This design was run with modified .lib files in place of the original ASAP7 PDK's. Gate delays, capacitances and power were changed (see the excerpt below), so these are not the results of the original ASAP7. The PDK's .lef, .gds and wire RC files are unchanged.

==> src/rtl/mul_iter.sv <==
// Iterative shift-add multiplier: one multiplier bit per cycle, start/done handshake.
// Build option: define MUL_SIGNED_EN to enable signed (MULT) operation via is_signed.
module mul_iter #(
  parameter int WIDTH = 32
) (
  input  logic               clk,
  input  logic               reset,
  input  logic               start,
  input  logic               is_signed,
  input  logic [WIDTH-1:0]   a,
  input  logic [WIDTH-1:0]   b,
  output logic               busy,
  output logic               done,
  output logic [2*WIDTH-1:0] z
);

  // state  | meaning
  // S_IDLE | waiting for start
  // S_CALC | consuming one multiplier bit per cycle, WIDTH cycles
  // S_DONE | one-cycle done pulse; start here chains the next product
  typedef enum logic [1:0] {S_IDLE, S_CALC, S_DONE} state_t;

  localparam int CW = $clog2(WIDTH + 1);
  localparam int AW = 2 * WIDTH + 1;

  state_t             state_q, state_d;
  logic [WIDTH-1:0]   mcand_q, mcand_d;
  logic [WIDTH-1:0]   mplier_q, mplier_d;
  logic [AW-1:0]      acc_q, acc_d;
  logic [CW-1:0]      cnt_q, cnt_d;
  logic [2*WIDTH-1:0] z_q, z_d;

  logic               accept;
  logic               signed_mode;
  logic [WIDTH-1:0]   a_mag, b_mag;
  logic [WIDTH-1:0]   addend;
  logic [WIDTH:0]     sum_hi;
  logic [AW-1:0]      acc_step;
  logic [2*WIDTH-1:0] z_fin;

  assign accept = start && (state_q != S_CALC);

`ifdef MUL_SIGNED_EN
  logic neg_q, neg_d;

  assign signed_mode = is_signed;
  // Magnitudes stay W-bit unsigned, so the most negative operand maps to 2^(W-1) cleanly.
  assign a_mag = (signed_mode && a[WIDTH-1]) ? WIDTH'(~a + WIDTH'(1)) : a;
  assign b_mag = (signed_mode && b[WIDTH-1]) ? WIDTH'(~b + WIDTH'(1)) : b;
  assign z_fin = neg_q ? (2*WIDTH)'(~acc_step[2*WIDTH-1:0] + (2*WIDTH)'(1))
                       : acc_step[2*WIDTH-1:0];

  always_comb begin
    neg_d = neg_q;
    if (accept) neg_d = signed_mode && (a[WIDTH-1] ^ b[WIDTH-1]);
  end

  always_ff @(posedge clk) begin
    if (reset) neg_q <= 1'b0;
    else       neg_q <= neg_d;
  end
`else
  // Unsigned-only build: the mode input has no influence on the datapath.
  assign signed_mode = 1'b0 & is_signed;
  assign a_mag       = a;
  assign b_mag       = b;
  assign z_fin       = acc_step[2*WIDTH-1:0];
`endif

  assign addend   = mplier_q[0] ? mcand_q : {WIDTH{1'b0}};
  assign sum_hi   = acc_q[AW-1:WIDTH] + {1'b0, addend};
  assign acc_step = {sum_hi, acc_q[WIDTH-1:0]} >> 1;

  always_comb begin
    state_d  = state_q;
    mcand_d  = mcand_q;
    mplier_d = mplier_q;
    acc_d    = acc_q;
    cnt_d    = cnt_q;
    z_d      = z_q;
    case (state_q)
      S_IDLE, S_DONE: begin
        if (accept) begin
          state_d  = S_CALC;
          mcand_d  = a_mag;
          mplier_d = b_mag;
          acc_d    = '0;
          cnt_d    = '0;
        end else begin
          state_d  = S_IDLE;
        end
      end
      S_CALC: begin
        acc_d    = acc_step;
        mplier_d = mplier_q >> 1;
        cnt_d    = cnt_q + CW'(1);
        if (cnt_q == CW'(WIDTH - 1)) begin
          state_d = S_DONE;
          z_d     = z_fin;
        end
      end
      default: state_d = S_IDLE;
    endcase
  end

  always_ff @(posedge clk) begin
    if (reset) begin
      state_q  <= S_IDLE;
      mcand_q  <= '0;
      mplier_q <= '0;
      acc_q    <= '0;
      cnt_q    <= '0;
      z_q      <= '0;
    end else begin
      state_q  <= state_d;
      mcand_q  <= mcand_d;
      mplier_q <= mplier_d;
      acc_q    <= acc_d;
      cnt_q    <= cnt_d;
      z_q      <= z_d;
    end
  end

  assign busy = (state_q == S_CALC);
  assign done = (state_q == S_DONE);
  assign z    = z_q;

endmodule

==> config.mk <==
export PLATFORM = asap7
export DESIGN_NAME = mul_iter
export DESIGN_NICKNAME = d
export VERILOG_FILES = /design/src/rtl/mul_iter.sv
export SDC_FILE = /design/constraint.sdc
export NUM_CORES = 1
export LEC_CHECK = 0
export BUFFER_PORTS_ARGS = -buffer_cell BUFx3_ASAP7_75t_R
export CAP_MARGIN = 15
export CORE_ASPECT_RATIO = 2
export CORE_MARGIN = 0.75
export CORE_UTILIZATION = 55
export CORNER = WC
export CTS_CLUSTER_DIAMETER = 40
export DETAILED_ROUTE_END_ITERATION = 10
export HOLD_SLACK_MARGIN = 15.0
export PLACE_DENSITY = 0.79
export SLEW_MARGIN = 20
export SYNTH_ARGS = -nofsm -noshare
export SYNTH_HDL_FRONTEND = slang
export SYNTH_SLANG_ARGS = --single-unit
export WC_NLDM_LIB_FILES = /design/modified/asap7sc7p5t_AO_RVT_SS_nldm_211120.lib /design/modified/asap7sc7p5t_INVBUF_RVT_SS_nldm_220122.lib /design/modified/asap7sc7p5t_OA_RVT_SS_nldm_211120.lib /design/modified/asap7sc7p5t_SIMPLE_RVT_SS_nldm_211120.lib /design/modified/asap7sc7p5t_SEQ_RVT_SS_nldm_220123.lib
==> constraint.sdc <==
# times in ps, capacitances in fF
create_clock -name clk -period 550 [get_ports clk]
set_input_delay 27.5 -clock clk [delete_from_list [all_inputs] [get_ports clk]]
set_output_delay 27.5 -clock clk [all_outputs]
set_load 0.5 [all_outputs]
==> asap7_excerpts/config.mk <==
# From asap7/config.mk (excerpt)
# The design's config.mk overrides what is set with ?=.
export DONT_USE_CELLS          = *x1p*_ASAP7* *xp*_ASAP7*
export DONT_USE_CELLS          += SDF* ICG*
export IO_PLACER_H             ?= M4
export IO_PLACER_V             ?= M5
export PLACE_DENSITY ?= 0.60
export MIN_ROUTING_LAYER       ?= M2
export MIN_CLK_ROUTING_LAYER   ?= M4
export MAX_ROUTING_LAYER       ?= M7
==> asap7_excerpts/tech.lef <==
# From asap7/lef/asap7_tech_1x_201209.lef (excerpt)
LAYER M2
  TYPE ROUTING ;
  DIRECTION HORIZONTAL ;
  WIDTH 0.018 ;
  PITCH 0.045 0.036 ;
END M2
LAYER M3
  TYPE ROUTING ;
  DIRECTION VERTICAL ;
  PITCH 0.036 ;
  WIDTH 0.018 ;
END M3
LAYER M4
  TYPE ROUTING ;
  DIRECTION HORIZONTAL ;
  PITCH 0.048 ;
  WIDTH 0.024 ;
END M4
LAYER M5
  TYPE ROUTING ;
  DIRECTION VERTICAL ;
  PITCH 0.048 ;
  WIDTH 0.024 ;
END M5
LAYER M6
  TYPE ROUTING ;
  DIRECTION HORIZONTAL ;
  PITCH 0.064 ;
  WIDTH 0.032 ;
END M6
LAYER M7
  TYPE ROUTING ;
  DIRECTION VERTICAL ;
  PITCH 0.064 ;
  WIDTH 0.032 ;
  TYPE ROUTING ;
  DIRECTION VERTICAL ;
END M7
# From asap7/lef/asap7sc7p5t_28_R_1x_220121a.lef (excerpt)
SITE asap7sc7p5t
  CLASS CORE ;
  SIZE 0.054 BY 0.270 ;
END asap7sc7p5t
==> asap7_excerpts/setRC.tcl <==
# From asap7/setRC.tcl (excerpt)
# kohm/um and fF/um, for estimates until the routed wires are extracted.
set_layer_rc -layer M2 -resistance 4.62311E-02 -capacitance 1.84542E-01
set_layer_rc -layer M3 -resistance 3.63251E-02 -capacitance 1.53955E-01
set_layer_rc -layer M4 -resistance 2.03083E-02 -capacitance 1.89434E-01
set_layer_rc -layer M5 -resistance 1.93005E-02 -capacitance 1.71593E-01
set_layer_rc -layer M6 -resistance 1.18619E-02 -capacitance 1.76146E-01
set_layer_rc -layer M7 -resistance 1.25311E-02 -capacitance 1.47030E-01
set_wire_rc -signal -resistance 3.23151E-02 -capacitance 1.73323E-01
set_wire_rc -clock -resistance 5.13971E-02 -capacitance 1.44549E-01
==> asap7_excerpts/modified/cells.lib <==
/* Modified .lib (not the original ASAP7 values) */
/* An excerpt, not the whole library; the values are the modified ones that the flow read. Cells:
   for some kinds of gate, the type with the most total area after synthesis of the first run. It
   also covers part of the worst setup path after layout of the first run. Delay tables are given
   for some arcs of that path, cut to the rows and columns near its slews and loads. Of an arc's
   conditions, only those that set its delay on the path are kept. Further tables are examples, with
   their first few index points only. All files have the units and conditions of the first. Other
   cells, attributes and tables are omitted. */
/* /design/modified/asap7sc7p5t_AO_RVT_SS_nldm_211120.lib (modified) */
library (asap7sc7p5t_AO_RVT_SS_nldm_211120) {
  delay_model : table_lookup;
  capacitive_load_unit (1,ff);
  leakage_power_unit : "1pW";
  time_unit : "1ps";
  voltage_unit : "1V";
  nom_voltage : 0.63;
  lu_table_template (delay_template_7x7_x1) {
    variable_1 : input_net_transition;
    variable_2 : total_output_net_capacitance;
  }
  cell (AO221x1_ASAP7_75t_R) {
    area : 0.1458;
    pin (Y) {
      direction : output;
      function : "(A1 * A2) + (B1 * B2) + (C)";
      timing () {
        related_pin : "B1";
        timing_sense : positive_unate;
        timing_type : combinational;
        when : "(A1 * !A2 * B2 * !C)";
        cell_fall (delay_template_7x7_x1) {
          index_1 ("10, 20, 40");
          index_2 ("2.88, 5.76, 11.52");
          values ( \
            "48.4492, 61.6225, 85.9324", \
            "50.3788, 63.5538, 87.8866", \
            "55.0449, 68.1946, 92.5463" \
          );
        }
      }
    }
    pin (A1) {
      direction : input;
      capacitance : 0.362839;
    }
    pin (A2) {
      direction : input;
      capacitance : 0.335874;
    }
    pin (B1) {
      direction : input;
      capacitance : 0.401434;
    }
    pin (B2) {
      direction : input;
      capacitance : 0.374381;
    }
    pin (C) {
      direction : input;
      capacitance : 0.371753;
    }
  }
  cell (AO32x1_ASAP7_75t_R) {
    area : 0.11664;
    leakage_power () {
      value : 1490.47;
    }
    pin (Y) {
      direction : output;
      function : "(A1 * A2 * A3) + (B1 * B2)";
    }
    pin (A1) {
      direction : input;
      capacitance : 0.387592;
    }
    pin (A2) {
      direction : input;
      capacitance : 0.317769;
    }
    pin (A3) {
      direction : input;
      capacitance : 0.357858;
    }
    pin (B1) {
      direction : input;
      capacitance : 0.344775;
    }
    pin (B2) {
      direction : input;
      capacitance : 0.309668;
    }
  }
}
/* /design/modified/asap7sc7p5t_INVBUF_RVT_SS_nldm_220122.lib (modified) */
library (asap7sc7p5t_INVBUF_RVT_SS_nldm_211120) {
  lu_table_template (delay_template_7x7_x1) {
    variable_1 : input_net_transition;
    variable_2 : total_output_net_capacitance;
  }
  power_lut_template (power_template_7x7_x1) {
    variable_1 : input_transition_time;
    variable_2 : total_output_net_capacitance;
  }
  cell (BUFx2_ASAP7_75t_R) {
    area : 0.0729;
    leakage_power () {
      value : 1188.12;
    }
    pin (Y) {
      direction : output;
      function : "A";
      internal_power () {
        related_pin : "A";
        rise_power (power_template_7x7_x1) {
          index_1 ("5, 10");
          index_2 ("1.44, 2.88, 5.76");
          values ( \
            "0.173906, 0.181827, 0.188026", \
            "0.171502, 0.179158, 0.185423" \
          );
        }
      }
    }
    pin (A) {
      direction : input;
      capacitance : 0.5065;
    }
  }
  cell (BUFx6f_ASAP7_75t_R) {
    area : 0.1458;
    pin (Y) {
      direction : output;
      function : "A";
      timing () {
        related_pin : "A";
        timing_sense : positive_unate;
        timing_type : combinational;
        cell_fall (delay_template_7x7_x1) {
          index_1 ("40, 80, 160");
          index_2 ("11.52, 23.04, 46.08");
          values ( \
            "34.8755, 42.6439, 57.4979", \
            "43.2396, 51.1872, 66.05", \
            "54.2872, 62.5541, 77.5813" \
          );
        }
      }
    }
    pin (A) {
      direction : input;
      capacitance : 1.11924;
    }
  }
  cell (INVx1_ASAP7_75t_R) {
    area : 0.04374;
    leakage_power () {
      value : 629.371;
    }
    pin (Y) {
      direction : output;
      function : "!A";
      timing () {
        related_pin : "A";
        timing_sense : negative_unate;
        timing_type : combinational;
        cell_rise (delay_template_7x7_x1) {
          index_1 ("5, 10");
          index_2 ("0.72, 1.44");
          values ( \
            "9.24051, 13.5997", \
            "10.8861, 15.2753" \
          );
        }
      }
    }
    pin (A) {
      direction : input;
      capacitance : 0.416712;
    }
  }
}
/* /design/modified/asap7sc7p5t_OA_RVT_SS_nldm_211120.lib (modified) */
library (asap7sc7p5t_OA_RVT_SS_nldm_211120) {
  lu_table_template (delay_template_7x7_x1) {
    variable_1 : input_net_transition;
    variable_2 : total_output_net_capacitance;
  }
  power_lut_template (power_template_7x7_x1) {
    variable_1 : input_transition_time;
    variable_2 : total_output_net_capacitance;
  }
  cell (OA211x2_ASAP7_75t_R) {
    area : 0.11664;
    leakage_power () {
      value : 1997.8;
    }
    pin (Y) {
      direction : output;
      function : "(A1 * B * C) + (A2 * B * C)";
      timing () {
        related_pin : "A2";
        timing_sense : positive_unate;
        timing_type : combinational;
        cell_fall (delay_template_7x7_x1) {
          index_1 ("20, 40, 80, 160");
          index_2 ("1.44, 2.88");
          values ( \
            "31.4717, 35.1324", \
            "34.9498, 38.6102", \
            "42.3269, 45.9782", \
            "53.196, 57.1335" \
          );
        }
      }
      internal_power () {
        related_pin : "C";
        when : "(!A1 * A2 * B)";
        rise_power (power_template_7x7_x1) {
          index_1 ("5, 10, 20");
          index_2 ("1.44, 2.88");
          values ( \
            "0.167277, 0.17166", \
            "0.16649, 0.170887", \
            "0.165105, 0.169851" \
          );
        }
      }
    }
    pin (A1) {
      direction : input;
      capacitance : 0.38464;
    }
    pin (A2) {
      direction : input;
      capacitance : 0.409193;
    }
    pin (B) {
      direction : input;
      capacitance : 0.310201;
    }
    pin (C) {
      direction : input;
      capacitance : 0.318883;
    }
  }
}
/* /design/modified/asap7sc7p5t_SIMPLE_RVT_SS_nldm_211120.lib (modified) */
library (asap7sc7p5t_SIMPLE_RVT_SS_nldm_211120) {
  lu_table_template (delay_template_7x7_x1) {
    variable_1 : input_net_transition;
    variable_2 : total_output_net_capacitance;
  }
  cell (AND2x2_ASAP7_75t_R) {
    area : 0.08748;
    leakage_power () {
      value : 1784.18;
    }
    pin (Y) {
      direction : output;
      function : "(A * B)";
      timing () {
        related_pin : "A";
        timing_sense : positive_unate;
        timing_type : combinational;
        cell_rise (delay_template_7x7_x1) {
          index_1 ("5, 10, 20");
          index_2 ("1.44, 2.88, 5.76");
          values ( \
            "22.9486, 27.55, 35.6546", \
            "24.105, 28.7042, 36.8144", \
            "26.2295, 30.8143, 38.922" \
          );
        }
      }
    }
    pin (A) {
      direction : input;
      capacitance : 0.317722;
    }
    pin (B) {
      direction : input;
      capacitance : 0.348175;
    }
  }
  cell (MAJx2_ASAP7_75t_R) {
    area : 0.13122;
    leakage_power () {
      value : 2502.3;
    }
    pin (Y) {
      direction : output;
      function : "(A * B) + (A * C) + (B * C)";
      timing () {
        related_pin : "A";
        timing_sense : positive_unate;
        timing_type : combinational;
        cell_rise (delay_template_7x7_x1) {
          index_1 ("5, 10, 20");
          index_2 ("1.44, 2.88");
          values ( \
            "17.7576, 21.0557", \
            "18.6118, 21.9008", \
            "20.4022, 23.6839" \
          );
        }
      }
    }
    pin (A) {
      direction : input;
      capacitance : 0.55588;
    }
    pin (B) {
      direction : input;
      capacitance : 1.04623;
    }
    pin (C) {
      direction : input;
      capacitance : 0.882621;
    }
  }
  cell (NAND2x1_ASAP7_75t_R) {
    area : 0.08748;
    leakage_power () {
      value : 1009.7;
    }
    pin (Y) {
      direction : output;
      function : "(!A) + (!B)";
      timing () {
        related_pin : "A";
        timing_sense : negative_unate;
        timing_type : combinational;
        cell_rise (delay_template_7x7_x1) {
          index_1 ("5, 10, 20");
          index_2 ("0.72, 1.44");
          values ( \
            "9.35964, 12.3275", \
            "10.3877, 13.381", \
            "12.5998, 15.5749" \
          );
        }
      }
    }
    pin (A) {
      direction : input;
      capacitance : 0.619682;
    }
    pin (B) {
      direction : input;
      capacitance : 0.619377;
    }
  }
  cell (NOR2x1_ASAP7_75t_R) {
    area : 0.08748;
    leakage_power () {
      value : 676.265;
    }
    pin (Y) {
      direction : output;
      function : "(!A * !B)";
      timing () {
        related_pin : "B";
        timing_sense : negative_unate;
        timing_type : combinational;
        cell_rise (delay_template_7x7_x1) {
          index_1 ("40, 80, 160");
          index_2 ("0.72, 1.44");
          values ( \
            "18.2389, 23.9071", \
            "22.6205, 30.0754", \
            "27.4992, 37.6688" \
          );
        }
      }
    }
    pin (A) {
      direction : input;
      capacitance : 0.752164;
    }
    pin (B) {
      direction : input;
      capacitance : 0.764523;
    }
  }
  cell (OR2x2_ASAP7_75t_R) {
    area : 0.08748;
    leakage_power () {
      value : 1087.42;
    }
    pin (Y) {
      direction : output;
      function : "(A) + (B)";
      timing () {
        related_pin : "A";
        timing_sense : positive_unate;
        timing_type : combinational;
        cell_rise (delay_template_7x7_x1) {
          index_1 ("5, 10, 20");
          index_2 ("1.44, 2.88");
          values ( \
            "13.2523, 15.948", \
            "14.209, 16.9021", \
            "16.0217, 18.7078" \
          );
        }
      }
    }
    pin (A) {
      direction : input;
      capacitance : 0.345315;
    }
    pin (B) {
      direction : input;
      capacitance : 0.355379;
    }
  }
  cell (XNOR2x2_ASAP7_75t_R) {
    area : 0.16038;
    leakage_power () {
      value : 1705.58;
    }
    pin (Y) {
      direction : output;
      function : "(A * B) + (!A * !B)";
      timing () {
        related_pin : "B";
        timing_sense : negative_unate;
        timing_type : combinational;
        when : "!A";
        cell_fall (delay_template_7x7_x1) {
          index_1 ("10, 20, 40");
          index_2 ("1.44, 2.88, 5.76");
          values ( \
            "41.2868, 45.6621, 52.7061", \
            "43.6422, 48.0086, 55.0631", \
            "47.865, 52.2386, 59.2864" \
          );
        }
      }
    }
    pin (A) {
      direction : input;
      capacitance : 0.712731;
    }
    pin (B) {
      direction : input;
      capacitance : 0.678445;
    }
  }
}
/* /design/modified/asap7sc7p5t_SEQ_RVT_SS_nldm_220123.lib (modified) */
library (asap7sc7p5t_SEQ_RVT_SS_nldm_220123) {
  lu_table_template (delay_template_7x7) {
    variable_1 : input_net_transition;
    variable_2 : total_output_net_capacitance;
  }
  power_lut_template (passive_power_template_7x1) {
    variable_1 : input_transition_time;
  }
  cell (DFFHQNx1_ASAP7_75t_R) {
    area : 0.2916;
    leakage_power () {
      value : 2298.22;
    }
    pin (QN) {
      direction : output;
      function : "IQN";
    }
    pin (CLK) {
      direction : input;
      capacitance : 0.294781;
      internal_power () {
        when : "(!D * !QN)";
        fall_power (passive_power_template_7x1) {
          index_1 ("5, 10, 20");
          values ( \
            "0.419711, 0.417755, 0.413945" \
          );
        }
      }
    }
    pin (D) {
      direction : input;
      capacitance : 0.346319;
    }
    ff (IQN,IQNN) {
      clocked_on : "CLK";
      next_state : "!D";
    }
  }
  cell (DFFHQNx3_ASAP7_75t_R) {
    area : 0.32076;
    pin (QN) {
      direction : output;
      function : "IQN";
      timing () {
        related_pin : "CLK";
        timing_sense : non_unate;
        timing_type : rising_edge;
        cell_fall (delay_template_7x7) {
          index_1 ("5, 10, 20");
          index_2 ("2.88, 5.76");
          values ( \
            "98.2629, 109.472", \
            "99.9774, 111.2", \
            "103.21, 114.415" \
          );
        }
      }
    }
    pin (CLK) {
      direction : input;
      capacitance : 0.295333;
    }
    pin (D) {
      direction : input;
      capacitance : 0.346526;
    }
    ff (IQN,IQNN) {
      clocked_on : "CLK";
      next_state : "!D";
    }
  }
}
The following results are with the modified .lib, not the original.
# Use of the excerpt's cells after synthesis of the first run
[synth_cell_usage]
columns = ["cell", "count", "area_um2"]
rows = [
  ["DFFHQNx1", 199, 58.028],
  ["BUFx2", 196, 14.288],
  ["OA211x2", 99, 11.547],
  ["NOR2x1", 104, 9.098],
  ["AO32x1", 67, 7.815],
  ["AND2x2", 87, 7.611],
  ["INVx1", 164, 7.173],
  ["NAND2x1", 81, 7.086],
  ["XNOR2x2", 37, 5.934],
  ["OR2x2", 50, 4.374],
  ["AO221x1", 15, 2.187],
  ["MAJx2", 15, 1.968],
  ["BUFx6f", 1, 0.146],
  ["other types (32)", 412, 47.618],
  ["total", 1527, 184.874],
]

# Slew, load and delay along the final worst setup path of the first run
# Extracted parasitics: loads include the wires, and delays are computed at the effective capacitance, not at the whole load.
[layout_launch]
path_type = "register -> register"
launch_clk_at_ps = 84.2
[layout_path_arcs]
columns = ["cell", "pins", "edges", "wire_delay_in_ps", "in_slew_ps", "fanout", "load_cap_fF", "cell_delay_ps"]
rows = [
  ["DFFHQNx3", "CLK -> QN", "rise -> fall", 0.0, 14.9, 4, 4.20, 106.5],
  ["BUFx6f", "A -> Y", "fall -> fall", 0.6, 52.6, 42, 33.54, 47.2],
  ["NOR2x1", "B -> Y", "fall -> rise", 11.0, 64.6, 1, 0.74, 21.1],
  ["XNOR2x2", "B -> Y", "rise -> fall", 0.1, 27.2, 2, 1.73, 46.0],
  ["AO32x1", "A2 -> Y", "fall -> fall", 0.1, 16.8, 6, 4.21, 55.3],
  ["AO21x1", "A1 -> Y", "fall -> fall", 1.1, 46.9, 3, 2.33, 43.3],
  ["AO22x2", "B2 -> Y", "fall -> fall", 0.3, 27.3, 5, 3.42, 43.7],
  ["AO221x1", "B1 -> Y", "fall -> fall", 0.2, 24.4, 4, 3.89, 55.6],
  ["OA211x2", "A2 -> Y", "fall -> fall", 0.8, 44.6, 1, 0.45, 33.3],
  ["AO221x1", "C -> Y", "fall -> fall", 0.0, 14.4, 1, 0.48, 38.1],
]
[layout_capture]
arrival_ps = 588.6
t_required_ps = 626.0
setup_slack_ps = 37.3

The following results are with the modified .lib, not the original.
==> flow_metrics.env, run 1 <==
export IMPL_outcome="finished clean"
export IMPL_cts_resized=0
export IMPL_numPortBuffers=132
export IMPL_route_m4_wl_um=298
export IMPL_crit_arrival_ps=589
export IMPL_wl_per_cell_um=2.220
export IMPL_vias_per_cell=7.495
export IMPL_fin_area_um2=211.1
export IMPL_worstSetupPathType="reg2reg"
export IMPL_p_total_uw=827.4
export IMPL_gp_congestion=0.6153
export IMPL_seq_area_frac_synth_pct=31.39
export IMPL_dp_hpwl_um=2864
export IMPL_rsz0062_at_grt="false"
export IMPL_postLayoutCoreUtil_pct=63.77
export IMPL_dpl_worst_slack_ps=54.71
export IMPL_wl_m2_um=1296
export IMPL_ys_top_cells_by_area="DFFHQNx1, BUFx2, OA211x2"
export IMPL_synth_flop_cell="DFFHQNx1"
export IMPL_postCtsSetupRepairBufs=0
export IMPL_placed_cell_area_um2=188.4
export IMPL_ios=134
export IMPL_worst_slack_ps=37.35
export IMPL_first_pass_iters=4
export IMPL_grt_use_total_pct=12.66
export IMPL_chipHeight_um=27.43
export IMPL_dieArea_um2=396.7
export IMPL_period_share_pct=93.21
export IMPL_synth_async_reset_ratio_pct=0
export IMPL_nFillCells=1613
export IMPL_slew_headroom_pct=30.88
export IMPL_syn2layout_area_growth_pct=14.20
export IMPL_grt_pass1_wl_um=6507
export IMPL_ys_top_cells_by_count="DFFHQNx1, BUFx2, INVx1"
export IMPL_coreArea_um2=331.0
export IMPL_clock_sinks=199
export IMPL_yosysMostFrequentCell="DFFHQNx1"
export IMPL_hold_violations=0
export IMPL_fmax_mhz=1951
export IMPL_post_route_min_period_ps=512.7
export IMPL_max_vdd_ir_drop_uv=2622
export IMPL_end_kind="flip-flop"
export IMPL_required_ps=626
export IMPL_diodes=0
export IMPL_grt_overflow_total=0
export IMPL_power_density_nw_per_um2=3919
export IMPL_crit_fanout=42
export IMPL_setup_violations=0
export IMPL_dr_wl_m3_um=2384
export IMPL_netlist_area_leader_share_pct=31.39
export IMPL_drive_above_1_share_pct=45.09
export IMPL_maxUsedRoutingLayer="M5"
export IMPL_grt_max_degree=66
export IMPL_clock_path_buffers=2
export IMPL_cts_root_buf="BUFx8"
export IMPL_syn_num_nets=1596
export IMPL_vias=14090
export IMPL_drtIter0Drc=386
export IMPL_tightest_slew_ps=221.2
export IMPL_first_global_vias=13460
export IMPL_h_tree_depth=4
export IMPL_synth_cells=1527
export IMPL_postSynthAreaPerCell_um2=0.1211
export IMPL_synth_top_cell_by_area="DFFHQNx1"
export IMPL_max_cap_violations=0
export IMPL_initial_utilization_pct=55.85
export IMPL_hold_path_class="in2reg"
export IMPL_rows=95
export IMPL_tritoncts="built"
export IMPL_critPathLaunchType="flip-flop"
export IMPL_die_w_um=14.46
export IMPL_maxSlewViolCount=0
export IMPL_synth_distinct_cells=45
export IMPL_drc_errors=0
export IMPL_insertion_delay_ps=90
export IMPL_ys_warn_count=1
export IMPL_p_leak_uw=2.188
export IMPL_cts_hold_buf=185
export IMPL_path_clk_slew_ps=15
export IMPL_numCtsBuffers=17
export IMPL_syn_cell_area_um2=184.9
export IMPL_drt_total_wl_um=4174
export IMPL_ant_nets=0
export IMPL_nets=1746
export IMPL_finalSetupTns_ps=0
export IMPL_fin_skew_ps=10.88
export IMPL_ys_ff_latch=199
## stage by stage
stage / instances / hold WS [ps]
floorplan: 1527 / 54.09
global placement: 1663 / 57.68
detailed placement: 1663 / 57.79
CTS: 1880 / 15.22
global route: 1880 / 18.55
finish: 1880 / 21.09
## power by group
part           switching [uW]  leakage (uW)  internal [uW]
Clock                     126         0.109            249
Sequential               12.6         0.377            329
Combinational            45.3          1.70           63.3
Total                     184          2.19            641
## routing by layer
layer / global-route usage (%) / vias up
M5: 4.488 / 0
M2: 22.83 / 7579
M7: 0 / -
M6: 0 / 0
M4: 2.473 / 176
M3: 30.78 / 853
M1: - / 5482
## flip-flops by register name, indices dropped and copies added, names as in the netlist
| register | cells |
|---|---|
| z | 64 |
| mplier_q | 32 |
| mcand_q | 32 |
| state_q | 2 |
| acc_q | 63 |
| cnt_q | 6 |
## critical path, stage by stage, from the launching register on
cell      delay, ps
DFFHQNx3        107
BUFx6f           47
NOR2x1           21
XNOR2x2          46
AO32x1           55
AO21x1           43
AO22x2           44
AO221x1          56
OA211x2          33
AO221x1          38
## worst paths after layout
check | from | to | slack [ps] | cells past startpoint
setup / recovery | mplier_q[0] | z[62] | 37 | 9
hold / removal | reset | cnt_q[2] | 21 | 3
setup reg to reg | mplier_q[0] | z[62] | 37 | 9
hold reg to reg | cnt_q[2] | cnt_q[2] | 75 | 2
## cell families after synthesis
| family | count (synthesis) | share of synthesized area, % |
|---|---|---|
| DFF | 199 | 31.39 |
| buffers and inverters | 368 | 12.11 |
| xor gates and xnor gates | 63 | 5.473 |
| AOI/OAI and AO/OA | 419 | 27.03 |
| adders and majority gates | 16 | 1.175 |
| and+or+nand+nor | 462 | 22.82 |
## layout make-up
type / count / area, um^2 / share of cell area [%]
multi-input combinational: 960 / 104.5 / 49.48
sequential: 199 / 58.06 / 27.50
timing repair buffer: 334 / 26.54 / 12.57
inverter: 165 / 7.275 / 3.446
clock buffer: 19 / 5.832 / 2.762
tap: 190 / 5.540 / 2.624
clock inverter: 13 / 3.412 / 1.616
## cells in the final DEF, fill, tap and decap left out, types with 16 or more instances in the layout
cell	instances
DFFHQNx1	198
BUFx2	194
INVx1	164
BUFx3	137
NOR2x1	104
OA211x2	99
AND2x2	87
NAND2x1	81
AO32x1	67
AO21x1	63
OA21x2	61
OR2x2	50
OR3x1	49
AND3x1	37
XNOR2x2	37
OAI22x1	36
AOI21x1	26
XOR2x2	25
AND4x1	17
BUFx16f	16
No activity file was read; power rests on OpenSTA's default activity.
==> run 2: changes to the inputs <==
- ABC_AREA: default -> 1
- CORE_UTILIZATION: 55 -> 54
- PLACE_DENSITY: 0.79 -> 0.78
The following results are with the modified .lib, not the original.
==> run 2 against run 1 <==
Net effect: power shrank 3.0%; synthesized cell count increased by 1.2%; first-iteration DRC count is 24% lower; area after synthesis down 5.5%; clock power shrank 2%; clock skew down 2.5 ps; global-route usage fell by 1.7 points; fmax increased by 9.5%; combinational power down 9%; critical path type is now reg2out; highest routed layer unchanged.
==> flow_metrics.env, run 2 <==
export IMPL_grt_use_total_pct=11.00
export IMPL_rsz0062_at_grt="false"
export IMPL_rows=94
export IMPL_fmax_mhz=2135
export IMPL_gp_congestion=0.5965
export IMPL_crit_fanout=35
export IMPL_max_vdd_ir_drop_uv=2187
export IMPL_cts_resized=0
export IMPL_path_clk_slew_ps=15
export IMPL_grt_max_degree=103
export IMPL_wl_m2_um=1297
export IMPL_diodes=0
export IMPL_layout_commonest_cell="INVx1"
export IMPL_worstPathCellList="INVx2, BUFx2, NOR2x1, BUFx3"
export IMPL_required_ps=523
export IMPL_ys_top_cells_by_area="DFFHQNx1, NAND2x1, INVx1"
export IMPL_crit_buf_inv=3
export IMPL_drtIter0Drc=295
export IMPL_ios=134
export IMPL_hold_path_class="in2reg"
export IMPL_grt_overflow_total=0
export IMPL_worstSetupPathType="reg2out"
export IMPL_largest_reg_flops=64
export IMPL_period_share_pct=85.14
export IMPL_setup_violations=0
export IMPL_postSynthAreaPerCell_um2=0.1130
export IMPL_synth_cells=1546
export IMPL_wl_per_cell_um=1.721
export IMPL_max_stage_delay_ps=115
export IMPL_drive_above_1_share_pct=30.70
export IMPL_worst_path_max_delay_cell="DFFHQNx1"
export IMPL_finalSetupTns_ps=0
export IMPL_grt_pass1_wl_um=5572
export IMPL_seq_area_frac_synth_pct=33.20
export IMPL_fin_skew_ps=8.379
export IMPL_outcome="finished clean"
export IMPL_hold_violations=0
export IMPL_drc_errors=0
export IMPL_synth_flop_cell="DFFHQNx1"
export IMPL_ant_nets=0
export IMPL_crit_family="buffers and inverters"
export IMPL_crit_arrival_ps=441
export IMPL_coreArea_um2=322.1
export IMPL_ys_ff_latch=199
export IMPL_clock_path_buffers=2
export IMPL_vias=13040
export IMPL_power_density_nw_per_um2=3883
export IMPL_end_kind="output port"
export IMPL_drt_total_wl_um=3396
export IMPL_dieArea_um2=383.1
export IMPL_max_cap_violations=0
export IMPL_h_tree_depth=4
export IMPL_die_w_um=14.22
export IMPL_slew_headroom_pct=27.13
export IMPL_first_global_vias=12460
export IMPL_syn_num_nets=1615
export IMPL_initial_utilization_pct=54.26
export IMPL_syn_cell_area_um2=174.8
export IMPL_yosysMostFrequentCell="INVx1"
export IMPL_cts_root_buf="BUFx8"
export IMPL_numPortBuffers=132
export IMPL_first_pass_iters=4
export IMPL_route_m4_wl_um=318
export IMPL_critPathLaunchType="flip-flop"
export IMPL_maxSlewViolCount=0
export IMPL_chipHeight_um=26.94
export IMPL_synth_distinct_cells=33
export IMPL_numCtsBuffers=17
export IMPL_syn2layout_area_growth_pct=18.30
export IMPL_insertion_delay_ps=88
export IMPL_ys_top_cells_by_count="INVx1, NAND2x1, DFFHQNx1"
export IMPL_layout_common_cells="INVx1, NAND2x1, DFFHQNx1"
export IMPL_clock_sinks=199
export IMPL_p_leak_uw=2.144
export IMPL_p_total_uw=802.9
export IMPL_ys_warn_count=1
export IMPL_dp_hpwl_um=2261
export IMPL_tightest_slew_ps=233.2
export IMPL_post_route_min_period_ps=468.3
export IMPL_synth_top_cell_by_area="DFFHQNx1"
export IMPL_tritoncts="built"
export IMPL_nFillCells=1600
export IMPL_instances_no_fill=1973
export IMPL_dp_cells=1752
export IMPL_vias_per_cell=6.609
export IMPL_nets=1841
export IMPL_synth_async_reset_ratio_pct=0
export IMPL_netlist_area_leader_share_pct=33.20
export IMPL_dr_wl_m3_um=1732
==> run 2: final cells by class <==
cell class              count  area [um^2]  area share (%)
clock buffers              19        5.657           2.736
flip-flops and latches    199        58.06           28.08
clock inverters            13        3.485           1.685
well taps                 188        5.482           2.651
multi-input cells         920        93.17           45.06
inverters                 302        13.43           6.495
repair buffers            332        27.48           13.29
==> run 2: report_power, final <==
part	total [uW]	switching, uW	internal [uW]
combinational	100	40.2	58.3
clock	367	124	243
sequential	336	6.74	329
==> run 2: metrics by stage <==
| step | setup WS, ps | utilization (%) | area (um^2) | hold slack [ps] |
|---|---|---|---|---|
| 2_1_floorplan | 192.3 | - | 174.8 | 50.56 |
| 3_3_place_gp | 147.2 | 56.62 | 182.4 | 57.50 |
| 3_5_place_dp | 138.2 | 56.71 | 182.6 | 57.62 |
| 4_1_cts | 85.52 | 63.69 | 205.1 | 15.31 |
| 5_1_grt | 59.27 | 64.20 | 206.8 | 17.06 |
| 6_report | 81.72 | 64.20 | 206.8 | 17.98 |
==> run 2: logic make-up (layout without fill, tap and decap cells) <==
kind of cell               count (synthesis)  count (layout)  synth area share (%)
AOI/OAI and AO/OA                        333             333                 20.69
DFF                                      199             199                 33.20
buffers and inverters                    427             666                 13.49
adders and majority gates                 17              17                 1.318
and+or+nand+nor                          556             556                 30.00
xor gates and xnor gates                  14              14                 1.301
==> run 2: worst paths after layout <==
check / startpoint / end / slack (ps) / depth (start not counted)
worst min register to register: acc_q[19] / z[18] / 75 / 2
worst max register to register: mplier_q[0] / acc_q[52] / 138 / 14
worst max-delay path: state_q[0] / done / 82 / 4
worst min-delay path: start / acc_q[35] / 18 / 6
==> run 2: routing by layer <==
layer,global-route usage (%),share of wire (%),vias up
M2,25.63,38,6955
M4,2.414,9.4,52
M3,23.27,51,662
M7,0,0,-
M6,0,0,0
M5,1.960,1.4,0
M1,-,-,5370
==> run 2: timing repair <==
action                                 in CTS  in global routing
setup buffers                               0                  0
endpoints found under the hold margin      68                  0
hold buffers                              183                  0
==> run 2: worst min-delay path, cell delays in order <==
cell and delay, ps:
BUFx2 16, BUFx3 18, NAND2x1 10, INVx3 24, OR3x1 16, AOI21x1 9
==> run 3: changes to the inputs <==
- RECOVER_POWER: default -> 50
- SLEW_MARGIN: 20 -> default
The following results are with the modified .lib, not the original.
==> run 3 against run 2 <==
Net effect: first-iteration DRC count fell by 27%; critical path depth fell by 1; the run now ends with max-slew violations unresolved; highest routed layer unchanged; via count fell by 0.26%; worst hold slack improved by 0.30 ps; sequential share of layout area rose by 0.53 points; design area fell by 1.9%; global-route usage barely moved; combinational power fell by 5%; power fell by 2.9%.
==> flow_metrics.env, run 3 (synthesis results as in run 2) <==
export IMPL_outcome="complete, but fails checks"
export IMPL_failed_checks="max-slew violations"
export IMPL_grt_use_total_pct=11.01
export IMPL_numCtsBuffers=17
export IMPL_worst_path_max_delay_cell="BUFx2"
export IMPL_hold_path_depth=6
export IMPL_grt_max_degree=103
export IMPL_path_clk_slew_ps=16
export IMPL_vias=13010
export IMPL_first_global_vias=12410
export IMPL_r2r_start="state_q[0]"
export IMPL_worstPathCellList="NOR2x2, BUFx2, BUFx3"
export IMPL_fmax_mhz=2026
export IMPL_setup_violations=0
export IMPL_vias_per_cell=6.635
export IMPL_max_cap_violations=0
export IMPL_cts_resized=0
export IMPL_layout_commonest_cell="INVx1"
export IMPL_crit_arrival_ps=466
export IMPL_coreArea_um2=322.1
export IMPL_drive_above_1_share_pct=30.02
export IMPL_ant_nets=0
export IMPL_numPortBuffers=132
export IMPL_cts_root_buf="BUFx8"
export IMPL_p_leak_uw=2.054
export IMPL_rr_worst_depth=7
export IMPL_gp_congestion=0.5965
export IMPL_largest_reg_flops=64
export IMPL_max_vdd_ir_drop_uv=2172
export IMPL_grt_overflow_total=0
export IMPL_power_density_nw_per_um2=3843
export IMPL_clock_path_buffers=2
export IMPL_drtIter0Drc=216
export IMPL_slew_headroom_pct=-23.64
export IMPL_layout_common_cells="INVx1, BUFx2, NAND2x1"
export IMPL_finalSetupTns_ps=0
export IMPL_reg2reg_to="z[34]"
export IMPL_nFillCells=1705
export IMPL_min_delay_start="b[0]"
export IMPL_fin_skew_ps=7.165
export IMPL_worstSetupPathType="reg2out"
export IMPL_wl_per_cell_um=1.729
export IMPL_crit_family="buffers and inverters"
export IMPL_hold_violations=0
export IMPL_max_stage_delay_ps=165
export IMPL_h_tree_depth=4
export IMPL_rsz0062_at_grt="false"
export IMPL_nets=1828
export IMPL_crit_buf_inv=2
export IMPL_hold_end="mplier_q[0]"
export IMPL_rows=94
export IMPL_ios=134
export IMPL_end_kind="output port"
export IMPL_die_w_um=14.22
export IMPL_maxSlewViolCount=120
export IMPL_crit_start="state_q[0]"
export IMPL_drc_errors=0
export IMPL_postLayoutCoreUtil_pct=63.00
export IMPL_critPathLaunchType="flip-flop"
export IMPL_grt_pass1_wl_um=5567
export IMPL_diodes=0
export IMPL_chipHeight_um=26.94
export IMPL_insertion_delay_ps=87
export IMPL_syn2layout_area_growth_pct=16.09
export IMPL_clock_sinks=199
export IMPL_post_route_min_period_ps=493.7
export IMPL_initial_utilization_pct=54.26
export IMPL_dp_hpwl_um=2257
export IMPL_tightest_slew_ps=395.7
export IMPL_regArea_um2=58.06
export IMPL_multi_input_area_um2=93.17
export IMPL_period_share_pct=89.76
export IMPL_dieArea_um2=383.1
export IMPL_required_ps=523
export IMPL_tritoncts="built"
export IMPL_hold_path_class="in2reg"
export IMPL_first_pass_iters=4
export IMPL_crit_fanout=89
export IMPL_drt_total_wl_um=3388
export IMPL_r2r_slack_ps=81
[run 3: changes by cell type in the layout (fill, tap and decap cells not counted), sizes merged]
cell,before,now
BUF,351,336
INV,306,309
CKINVDC,9,8
[run 3: worst max path at each step]
stage	endpoint	slack [ps]	cells past startpoint
2_1_floorplan	acc_q[53]	192	15
3_3_place_gp	acc_q[7]	147	6
3_5_place_dp	acc_q[9]	136	6
4_1_cts	done	86	4
5_1_grt	busy	36	3
6_report	busy	56	3
[run 3: timing repair]
item	in CTS	in global routing
hold buffers	178	0
endpoints found under the hold margin	68	0
setup buffers	0	0
setup endpoints to repair	0	0
[run 3: cell type report]
cell class / instances / share of cell area (%)
Multi-Input combinational cell: 920 / 45.92
Sequential cell: 199 / 28.61
Timing Repair Buffer: 319 / 11.96
Inverter: 302 / 6.597
Tap cell: 188 / 2.702
Clock buffer: 17 / 2.616
Clock inverter: 15 / 1.595
[run 3: where the power goes]
part           leakage [uW]  switching (uW)  internal, uW
sequential            0.377            6.61           329
clock                0.0998             120           229
combinational          1.58            39.4          54.3
total                  2.05             166           612
[run 3: worst min-delay path, stage by stage]
cell and delay (ps):
BUFx2 18, BUFx3 19, AO32x1 23, INVx1 10, AO21x1 20, INVx1 8
[run 3: per-layer routing]
layer / global-route usage (%) / up-vias / wire [um] / share of wire (%)
M7: 0 / - / 0 / 0
M6: 0 / 0 / 0 / 0
M5: 2.192 / 0 / 51 / 1.5
M4: 2.095 / 58 / 319 / 9.4
M3: 23.25 / 649 / 1725 / 51
M2: 25.79 / 6955 / 1291 / 38
M1: - / 5343 / - / -
[run 3: metrics by stage]
stage | std cells | worst slack, ps | power (uW) | hold slack [ps] | area (um^2)
2_1_floorplan | 1546 | 192.3 | 410.8 | 50.56 | 174.8
4_1_cts | 1960 | 85.90 | 782.2 | 16.30 | 203.9
3_5_place_dp | 1750 | 136.3 | 413.9 | 57.62 | 182.4
6_report | 1960 | 56.34 | 779.7 | 18.28 | 202.9
5_1_grt | 1960 | 35.81 | 799.0 | 17.98 | 202.9
3_3_place_gp | 1750 | 147.2 | 412.6 | 57.50 | 182.4
